File: src/rtl/i2s_master_tx.sv
// I2S bus master transmitter: divides clk into BCK/LRCK and shifts out one stereo pair per frame.
// Optional build macro I2S_MASTER_TX_HOLD_LAST_EN repeats the last sent pair on underrun instead of silence.
module i2s_master_tx #(
    parameter int WORD_SIZE   = 32,
    parameter int SAMPLE_SIZE = 24,
    parameter int BCK_DIV     = 4
) (
    input  logic                   clk,
    input  logic                   rst,
    input  logic                   in_valid,
    output logic                   in_ready,
    input  logic [SAMPLE_SIZE-1:0] in_l,
    input  logic [SAMPLE_SIZE-1:0] in_r,
    output logic                   o_bck,
    output logic                   o_lrck,
    output logic                   o_dout,
    output logic                   frame_start,
    output logic                   underrun
);

    localparam int FRAME_BITS = 2 * WORD_SIZE;
    localparam int PAD        = WORD_SIZE - SAMPLE_SIZE;
    localparam int CNT_W      = $clog2(FRAME_BITS);
    localparam int DIV_W      = (BCK_DIV > 1) ? $clog2(BCK_DIV) : 1;

    localparam logic [DIV_W-1:0] DIV_LAST  = DIV_W'(BCK_DIV - 1);
    localparam logic [CNT_W-1:0] CNT_LAST  = CNT_W'(FRAME_BITS - 1);
    localparam logic [CNT_W-1:0] CNT_RIGHT = CNT_W'(WORD_SIZE);

    logic [DIV_W-1:0]       div_cnt_q, div_cnt_d;
    logic                   bck_q, bck_d;
    logic                   lrck_q, lrck_d;
    logic                   dout_q, dout_d;
    logic                   frame_start_q, frame_start_d;
    logic                   underrun_q, underrun_d;
    logic [CNT_W-1:0]       bit_cnt_q, bit_cnt_d;
    logic                   hold_valid_q, hold_valid_d;
    logic [SAMPLE_SIZE-1:0] hold_l_q, hold_l_d;
    logic [SAMPLE_SIZE-1:0] hold_r_q, hold_r_d;
    logic [FRAME_BITS-1:0]  shift_q, shift_d;
`ifdef I2S_MASTER_TX_HOLD_LAST_EN
    logic [SAMPLE_SIZE-1:0] last_l_q, last_l_d;
    logic [SAMPLE_SIZE-1:0] last_r_q, last_r_d;
`endif

    logic div_wrap_s;
    logic fall_tick_s;
    logic frame_load_s;
    logic in_ready_s;
    logic transfer_s;
    logic [CNT_W-1:0] next_cnt_s;

    assign in_ready_s = ~hold_valid_q & ~rst;
    assign in_ready   = in_ready_s;

    // Next-state logic: divider, slot counter, frame load/shift and the holding register.
    always_comb begin
        div_wrap_s    = (div_cnt_q == DIV_LAST);
        fall_tick_s   = div_wrap_s & bck_q;
        frame_load_s  = fall_tick_s & (bit_cnt_q == CNT_LAST);
        transfer_s    = in_valid & in_ready_s;

        div_cnt_d     = div_cnt_q;
        bck_d         = bck_q;
        lrck_d        = lrck_q;
        dout_d        = dout_q;
        frame_start_d = 1'b0;
        underrun_d    = 1'b0;
        bit_cnt_d     = bit_cnt_q;
        hold_valid_d  = hold_valid_q;
        hold_l_d      = hold_l_q;
        hold_r_d      = hold_r_q;
        shift_d       = shift_q;
        next_cnt_s    = bit_cnt_q;
`ifdef I2S_MASTER_TX_HOLD_LAST_EN
        last_l_d      = last_l_q;
        last_r_d      = last_r_q;
`endif

        if (div_wrap_s) begin
            div_cnt_d = {DIV_W{1'b0}};
            bck_d     = ~bck_q;
        end else begin
            div_cnt_d = div_cnt_q + DIV_W'(1);
        end

        if (frame_load_s) begin
            next_cnt_s = {CNT_W{1'b0}};
        end else begin
            next_cnt_s = bit_cnt_q + CNT_W'(1);
        end

        // The bit leaving the MSB goes to the pin; at load time it is the old frame's trailing pad zero.
        if (fall_tick_s) begin
            bit_cnt_d = next_cnt_s;
            lrck_d    = (next_cnt_s >= CNT_RIGHT);
            dout_d    = shift_q[FRAME_BITS-1];
            if (frame_load_s) begin
                frame_start_d = 1'b1;
                if (hold_valid_q) begin
                    shift_d = {hold_l_q, {PAD{1'b0}}, hold_r_q, {PAD{1'b0}}};
`ifdef I2S_MASTER_TX_HOLD_LAST_EN
                    last_l_d = hold_l_q;
                    last_r_d = hold_r_q;
`endif
                end else begin
                    underrun_d = 1'b1;
`ifdef I2S_MASTER_TX_HOLD_LAST_EN
                    shift_d = {last_l_q, {PAD{1'b0}}, last_r_q, {PAD{1'b0}}};
`else
                    shift_d = {FRAME_BITS{1'b0}};
`endif
                end
            end else begin
                shift_d = {shift_q[FRAME_BITS-2:0], 1'b0};
            end
        end else begin
            shift_d = shift_q;
        end

        // A transfer only happens with the holder empty, so it never collides with a full-holder load.
        if (transfer_s) begin
            hold_valid_d = 1'b1;
            hold_l_d     = in_l;
            hold_r_d     = in_r;
        end else if (frame_load_s) begin
            hold_valid_d = 1'b0;
        end else begin
            hold_valid_d = hold_valid_q;
        end
    end

    // State registers with synchronous reset.
    always_ff @(posedge clk) begin
        if (rst) begin
            div_cnt_q     <= {DIV_W{1'b0}};
            bck_q         <= 1'b0;
            lrck_q        <= 1'b0;
            dout_q        <= 1'b0;
            frame_start_q <= 1'b0;
            underrun_q    <= 1'b0;
            bit_cnt_q     <= CNT_LAST;
            hold_valid_q  <= 1'b0;
            hold_l_q      <= {SAMPLE_SIZE{1'b0}};
            hold_r_q      <= {SAMPLE_SIZE{1'b0}};
            shift_q       <= {FRAME_BITS{1'b0}};
`ifdef I2S_MASTER_TX_HOLD_LAST_EN
            last_l_q      <= {SAMPLE_SIZE{1'b0}};
            last_r_q      <= {SAMPLE_SIZE{1'b0}};
`endif
        end else begin
            div_cnt_q     <= div_cnt_d;
            bck_q         <= bck_d;
            lrck_q        <= lrck_d;
            dout_q        <= dout_d;
            frame_start_q <= frame_start_d;
            underrun_q    <= underrun_d;
            bit_cnt_q     <= bit_cnt_d;
            hold_valid_q  <= hold_valid_d;
            hold_l_q      <= hold_l_d;
            hold_r_q      <= hold_r_d;
            shift_q       <= shift_d;
`ifdef I2S_MASTER_TX_HOLD_LAST_EN
            last_l_q      <= last_l_d;
            last_r_q      <= last_r_d;
`endif
        end
    end

    assign o_bck       = bck_q;
    assign o_lrck      = lrck_q;
    assign o_dout      = dout_q;
    assign frame_start = frame_start_q;
    assign underrun    = underrun_q;

endmodule

File: config.mk
export PLATFORM = asap7
export DESIGN_NAME = i2s_master_tx
export DESIGN_NICKNAME = d
export VERILOG_FILES = /design/src/rtl/i2s_master_tx.sv
export SDC_FILE = /design/constraint.sdc
export NUM_CORES = 1
export LEC_CHECK = 0
export ABC_AREA = 1
export BUFFER_PORTS_ARGS = -buffer_cell BUFx2_ASAP7_75t_R
export CAP_MARGIN = 25
export CORE_ASPECT_RATIO = 0.5
export CORE_MARGIN = 2.5
export CORE_UTILIZATION = 45
export CORNER = TC
export CTS_BUF_LIST = BUFx8_ASAP7_75t_R
export DETAILED_ROUTE_END_ITERATION = 12
export PLACE_DENSITY = 0.7
export REMOVE_ABC_BUFFERS = 1
export SETUP_SLACK_MARGIN = 5.0
export SLEW_MARGIN = 20
export SYNTH_ARGS = -nofsm -noshare
export SYNTH_HDL_FRONTEND = slang
export SYNTH_SLANG_ARGS = --single-unit
File: constraint.sdc
# times in ps, capacitances in fF
create_clock -name clk -period 235 [get_ports clk]
set_input_delay 11.75 -clock clk [delete_from_list [all_inputs] [get_ports clk]]
set_output_delay 11.75 -clock clk [all_outputs]
set_load 5 [all_outputs]
==> run_results.csv, run 1 <==
group,metric,value,unit
outcome,status,"completed",
synthesis,synth_cell_types,24,
grt,grt_pass1_vias,5585,
synthesis,synth_area_leaders,"DFFHQNx1 39%, OAI21x1 21%, AOI211x1 9.4%",
min_path,hold_path_class,"primary input to register",
clocking,numCtsBuffers,17,
final_layout,n_antenna_cell,0,
power,p_per_area,12400,mW/mm^2
final_layout,fin_area,108,um^2
timing,slew_violations,0,
clocking,clockBufferDepth,2,
timing,slew_headroom,55.0,%
placed_design,port_buffers,56,
final_layout,syn_to_final_growth,23.0,%
critical_path,reg2regPathDepth,6,
detailed_routing,vias_per_cell,6.81,
synthesis,synth_area_leader_cell,"DFFHQNx1",
critical_path,crit_path_end,"shift_q[51]$_SDFFE_PP0P_",
synthesis,synth_most_common_cell,"OAI21x1",
final_layout,nFillCells,948,
critical_path,r2r-start,"bit_cnt_q[0]$_SDFFE_PP1P_",
grt,grt_max_degree,58,
grt,gr-total-overflow,0,
detailed_routing,firstDrtPassIters,2,
grt,track_usage,5.15,%
synthesis,ys_top_cells_by_count,"156 x OAI21x1, 118 x DFFHQNx1, 60 x INVx1",
placed_design,place_hpwl,1010,um
synthesis,synth_flop_cell,"DFFHQNx1",
timing,tightest_slew,144,ps
floorplan,core_area,186,um^2
critical_path,cp_data_required_time,283,ps
critical_path,crit_type,"register to register",
floorplan,die_w,24.8,um
critical_path,start_kind,"register",
critical_path,worstPathArrival,283,ps
job,drv_cap,0,
detailed_routing,vias,6000,
detailed_routing,drc,0,
floorplan,fp-row-count,35,
timing,hold_viol_final,0,
timing,min_period_over_period,99.7,%
synthesis,ys_ff_latch,118,
synthesis,ys_warn_count,1,
placed_design,gp_congestion,0.515,
clocking,clock_latency,62,ps
synthesis,synth_area,87.9,um^2
detailed_routing,wl,1640,um
floorplan,die_area,369,um^2
clocking,cts_root_buf,"BUFx8",
critical_path,critPathLaunch,"bit_cnt_q[0]$_SDFFE_PP1P_",
synthesis,syn_area_per_cell,0.139,um^2
critical_path,critPathMaxFanout,26,
synthesis,netlist_instances,631,
synthesis,yosysSeqAreaShare,39.2,%
power,ir_drop,4290,uV
clocking,path_clk_slew,16,ps
clocking,cts-htree-levels,4,
floorplan,die_h,14.9,um
timing,layout_min_cycle_time,234,ps
detailed_routing,drt-initial-drc-count,111,
timing,fmax,4270,MHz
timing,fin_skew,4.28,ps
placed_design,post_dp_cell_area,92.7,um^2
timing,setup_viol,0,
clocking,cts.sinks,118,
clocking,cts_tree,"built",
synthesis,synth-async-reset-ratio,0,%
critical_path,ff2ff_setup_slack,0.6,ps
detailed_routing,wire_per_inst,1.86,um
grt,grt_first_pass_wirelength,2590,um
final_layout,layout-drive-gt1-share,31.6,%
floorplan,initial_core_util,47.2,%
final_layout,final_nets,850,
floorplan,io_pins,57,
critical_path,endpoint_kind,"register",
critical_path,r2r-end,"shift_q[51]$_SDFFE_PP0P_",
synthesis,synth_top_area_share,39.2,%
power,power,0.00134,W
detailed_routing,ant_nets,0,
power,static-leakage-power,108,nW
timing,rsz0062_at_grt,"yes",
-- metrics by stage --
stage | setup WS, ps | setup TNS (ps) | hold WS [ps] | util [%] | instances
final | 0.644 | 0 | 4.84 | 58.1 | 881
after global routing | -4.41 | -15.9 | 3.04 | 58.1 | 881
after CTS | 5.35 | 0 | 3.66 | 55.9 | 862
after detailed placement | 1.23 | 0 | 38.3 | 49.7 | 732
after global placement | 5.22 | 0 | 37.7 | 49.7 | 732
after floorplan | -212 | -20213 | 14.6 | - | 572
-- repair_timing --
item                                    in CTS  in global routing
pin swaps                                    0                 29
endpoints found under the setup margin       6                 92
endpoints found under the hold margin       50                  0
gates resized for setup                      4                 39
hold buffers                                98                  0
setup buffers                                1                 13
cloned                                       0                  6
-- how the worst min path moves through the flow --
stage,from,to,slack (ps),cells past startpoint
global placement,in_r[0],hold_r_q[0]$_SDFFE_PP0P_,38,3
global route,in_r[1],hold_r_q[1]$_SDFFE_PP0P_,3,5
finish,in_l[12],hold_l_q[12]$_SDFFE_PP0P_,5,5
CTS,in_l[10],hold_l_q[10]$_SDFFE_PP0P_,4,5
detailed placement,in_l[10],hold_l_q[10]$_SDFFE_PP0P_,38,3
floorplan,rst,bit_cnt_q[4]$_SDFFE_PP1P_,15,2
-- flip-flops by register name, indices dropped and copies added (netlist names) --
register      flops
hold_l_q         24
frame_start       1
underrun          1
bit_cnt_q         6
hold_valid_q      1
hold_r_q         24
o_dout            1
shift_q          56
div_cnt_q         2
o_lrck            1
o_bck             1
-- cells by family (layout without fill, tap and decap cells) --
| kind of cell | count (synthesis) | count (layout) | synth area share (%) |
|---|---|---|---|
| xor+xnor | 2 | 2 | 0.365 |
| compound gates | 260 | 260 | 37.5 |
| simple gates | 128 | 128 | 13.5 |
| flops | 118 | 118 | 39.2 |
| buf+inv | 123 | 303 | 9.49 |
-- layout by cell type, fill, tap and decap left out, types with 2 or more instances in the layout --
master / instances
BUFx6f: 10
BUFx2: 153
BUFx10: 2
NAND3x2: 2
NOR2x2: 4
INVx3: 4
OR3x1: 55
NAND2x1: 53
AND3x1: 5
OA21x2: 2
BUFx4f: 2
AND2x2: 2
BUFx8: 20
INVx4: 3
AOI21x1: 51
NOR2x1: 4
BUFx3: 25
AOI211x1: 47
INVx2: 9
BUFx12f: 12
AO21x1: 3
INVx1: 61
OAI21x1: 156
BUFx16f: 2
DFFHQNx1: 118
-- worst max-delay path: stages (launching register included) --
cell and delay (ps):
DFFHQNx1 65, NOR2x2 24, NAND3x2 30, BUFx3 27
BUFx12f 21, AOI211x1 21, OAI21x1 17
-- metal layers --
layer / part of all wire (%) / vias up / wire, um / track usage [%]
M6: 0 / 0 / 0 / 0
M2: 40 / 3213 / 651 / 11.7
M7: 0 / - / 0 / 0
M1: - / 2487 / - / -
M3: 47 / 234 / 779 / 9.52
M4: 6.9 / 66 / 113 / 1.43
M5: 6.0 / 0 / 98 / 2.59
-- cell type report --
cell class                 count  area (um^2)  area share, %
clock inverter                12        0.758          0.701
inverter                      64         2.93           2.71
tap                           70         2.04           1.89
clock buffer                  19         3.32           3.07
multi-input combinational    390         45.2           41.8
timing repair inverter         1       0.0583         0.0539
sequential                   118         34.4           31.8
timing repair buffer         207         19.4           17.9
-- report_power, final --
group | switching, W | total, W | internal, W
Clock | 0.000233 | 0.000520 | 0.000287
Sequential | 0.0000150 | 0.000639 | 0.000624
Combinational | 0.0000975 | 0.000177 | 0.0000796
Total | 0.000346 | 0.00134 | 0.000990
(Power assumes the default switching activity.)
==> run 2: changes to the inputs <==
CORE_UTILIZATION = 35   (was 45)
PLACE_DENSITY = 0.58   (was 0.7)
SLEW_MARGIN = default   (was 20)
==> run 2 against run 1 <==
  * First-iteration DRC count fell by 6.3%
  * Global-route usage fell by 0.62 points
  * Largest power group unchanged
  * Sequential share of layout area fell by 0.19 points
  * Utilization fell by 13 points
  * Design area rose by 0.59%
  * Largest cell class unchanged
  * Worst hold slack got worse by 2.1 ps
  * Routed wire length rose by 0.30%
  * Sequential power barely moved
  * Clock power rose by 7.1%
  * Clock skew fell by 0.83 ps
  * Register-to-register slack barely moved
  * Via count fell by 0.43%
==> run_results.csv, run 2 (synthesis gave the netlist of run 1 again) <==
group,metric,value,unit
clocking,path_clk_slew,15,ps
placed_design,dp_slack,-1.25,ps
final_layout,largest_reg_flops,56,
power,p_seq_share,46.5,%
clocking,cts_tree,"built",
power,ir_drop,5040,uV
detailed_routing,wl,1650,um
power,comb_power_share,12.8,%
power,p_clk_share,40.6,%
grt,track_usage,4.53,%
detailed_routing,wl_m3,790,um
final_layout,top_regs,"shift_q: 56 flops, hold_l_q: 24 flops, hold_r_q: 24 flops",
final_layout,layout-drive-gt1-share,31.8,%
critical_path,r2r-start,"div_cnt_q[1]$_SDFF_PP0_",
final_layout,nFillCells,1175,
power,internal_power,0.00101,W
final_layout,fin_area,109,um^2
timing,slew_headroom,57.7,%
placed_design,post_dp_cell_area,93.9,um^2
timing,fmax,4260,MHz
detailed_routing,firstDrtPassIters,2,
critical_path,r2r-end,"shift_q[52]$_SDFFE_PP0P_",
clocking,cts.sinks,118,
grt,grt_pass1_vias,5767,
power,p_per_area,12600,mW/mm^2
min_path,hold_path_class,"primary input to register",
timing,fin_skew,3.46,ps
final_layout,final_nets,850,
power,switchingPower,0.000362,W
job,drv_cap,0,
detailed_routing,ant_nets,0,
clocking,clockBufferDepth,2,
critical_path,critPathMaxFanout,8,
critical_path,critPathLaunch,"div_cnt_q[1]$_SDFF_PP0_",
clocking,cts_root_buf,"BUFx8",
critical_path,start_kind,"register",
critical_path,crit_type,"register to register",
detailed_routing,wl_m4,70,um
timing,rsz0062_at_grt,"yes",
critical_path,worstPathArrival,283,ps
detailed_routing,drt-initial-drc-count,104,
detailed_routing,vias,5974,
floorplan,die_w,27.4,um
timing,hold_viol_final,0,
floorplan,initial_core_util,36.4,%
timing,tightest_slew,135,ps
detailed_routing,wl_m2,694,um
clocking,clock_latency,62,ps
placed_design,port_buffers,56,
final_layout,syn_to_final_growth,23.8,%
final_layout,seq_area,34.4,um^2
critical_path,reg2regPathDepth,8,
critical_path,ff2ff_setup_slack,0.2,ps
floorplan,core_area,241,um^2
detailed_routing,vias_per_cell,6.70,
grt,grt_first_pass_wirelength,2700,um
floorplan,die_h,16.2,um
final_layout,n_antenna_cell,0,
final_layout,final_util,45.1,%
clocking,numCtsBuffers,17,
outcome,status,"completed",
grt,grt_max_degree,58,
final_layout,regMostFlops,"shift_q",
floorplan,io_pins,57,
timing,setup_tns,0,ps
timing,layout_min_cycle_time,235,ps
power,swShare,26.4,%
timing,slew_violations,0,
critical_path,crit_path_end,"shift_q[52]$_SDFFE_PP0P_",
timing,layout_setup_ws,0.210,ps
detailed_routing,drc,0,
timing,setup_viol,0,
timing,min_period_over_period,99.9,%
detailed_routing,wire_per_inst,1.85,um
final_layout,layout_commonest_cell,"OAI21x1",
final_layout,final_cell_mix,"156 x OAI21x1, 152 x BUFx2, 118 x DFFHQNx1",
power,static-leakage-power,109,nW
critical_path,endpoint_kind,"register",
floorplan,die_area,444,um^2
grt,gr-total-overflow,0,
final_layout,multi_input_area,45.2,um^2
critical_path,cp_data_required_time,283,ps
floorplan,fp-row-count,40,
placed_design,gp_congestion,0.511,
placed_design,place_hpwl,1030,um
clocking,cts-htree-levels,4,
==> run 2: cell count changes in the layout (fill, tap and decap cells not counted), sizes merged <==
cell | before | now
BUF | 226 | 228
INV | 77 | 76
==> run 2: routing by layer <==
metal	global-route usage, %	up-vias	share of wire, %
M6	0	0	0
M1	-	2488	-
M2	10.1	3273	42
M5	1.90	0	5.6
M4	1.44	64	4.2
M7	0	-	0
M3	8.69	149	48
==> run 2: critical path: stages, from the launching register on <==
cell and delay [ps]:
DFFHQNx1 62, NOR2x2 21, BUFx6f 22, NAND3x2 15, BUFx6f 27, BUFx16f 23, OAI21x1 15, NAND2x1 14
OAI21x1 15
==> run 2: power groups by stage <==
stage | Combinational (W) | Sequential [W] | Clock (W)
floorplan | 0.0000918 | 0.000656 | 0
global placement | 0.000136 | 0.000657 | 0
detailed placement | 0.000137 | 0.000657 | 0
CTS | 0.000173 | 0.000638 | 0.000567
global route | 0.000186 | 0.000638 | 0.000586
finish | 0.000176 | 0.000638 | 0.000557
==> run 2: area by class of cell <==
type | count | share of cell area [%]
Multi-Input combinational cell | 390 | 41.5
Sequential cell | 118 | 31.6
Timing Repair Buffer | 208 | 17.9
Clock buffer | 20 | 3.22
Inverter | 64 | 2.72
Tap cell | 80 | 2.14
Clock inverter | 12 | 0.858
==> run 2: how the worst min path moves through the flow <==
stage	startpoint	end	slack (ps)	cells after the start
floorplan	rst	bit_cnt_q[4]$_SDFFE_PP1P_	15	2
global placement	in_l[16]	hold_l_q[16]$_SDFFE_PP0P_	38	3
detailed placement	in_r[19]	hold_r_q[19]$_SDFFE_PP0P_	38	3
CTS	rst	hold_valid_q$_SDFFE_PP0P_	0.9	4
global route	rst	hold_valid_q$_SDFFE_PP0P_	0.9	4
finish	rst	hold_valid_q$_SDFFE_PP0P_	3	4
==> run 2: through the flow <==
| step | power (W) | instances | hold slack (ps) |
|---|---|---|---|
| floorplan | 0.000748 | 572 | 14.6 |
| global placement | 0.000793 | 747 | 38.1 |
| CTS | 0.00138 | 880 | 0.944 |
| global route | 0.00141 | 892 | 0.902 |
| detailed placement | 0.000794 | 747 | 38.3 |
| finish | 0.00137 | 892 | 2.74 |
==> run 2: timing repair <==
action / 4_1_cts / 5_1_grt
cloned: 2 / 5
setup buffers: 2 / 7
pin swaps: 0 / 31
endpoints found under the setup margin: 36 / 56
hold buffers: 97 / 0
resized for setup: 6 / 20
hold endpoints to repair: 49 / 0
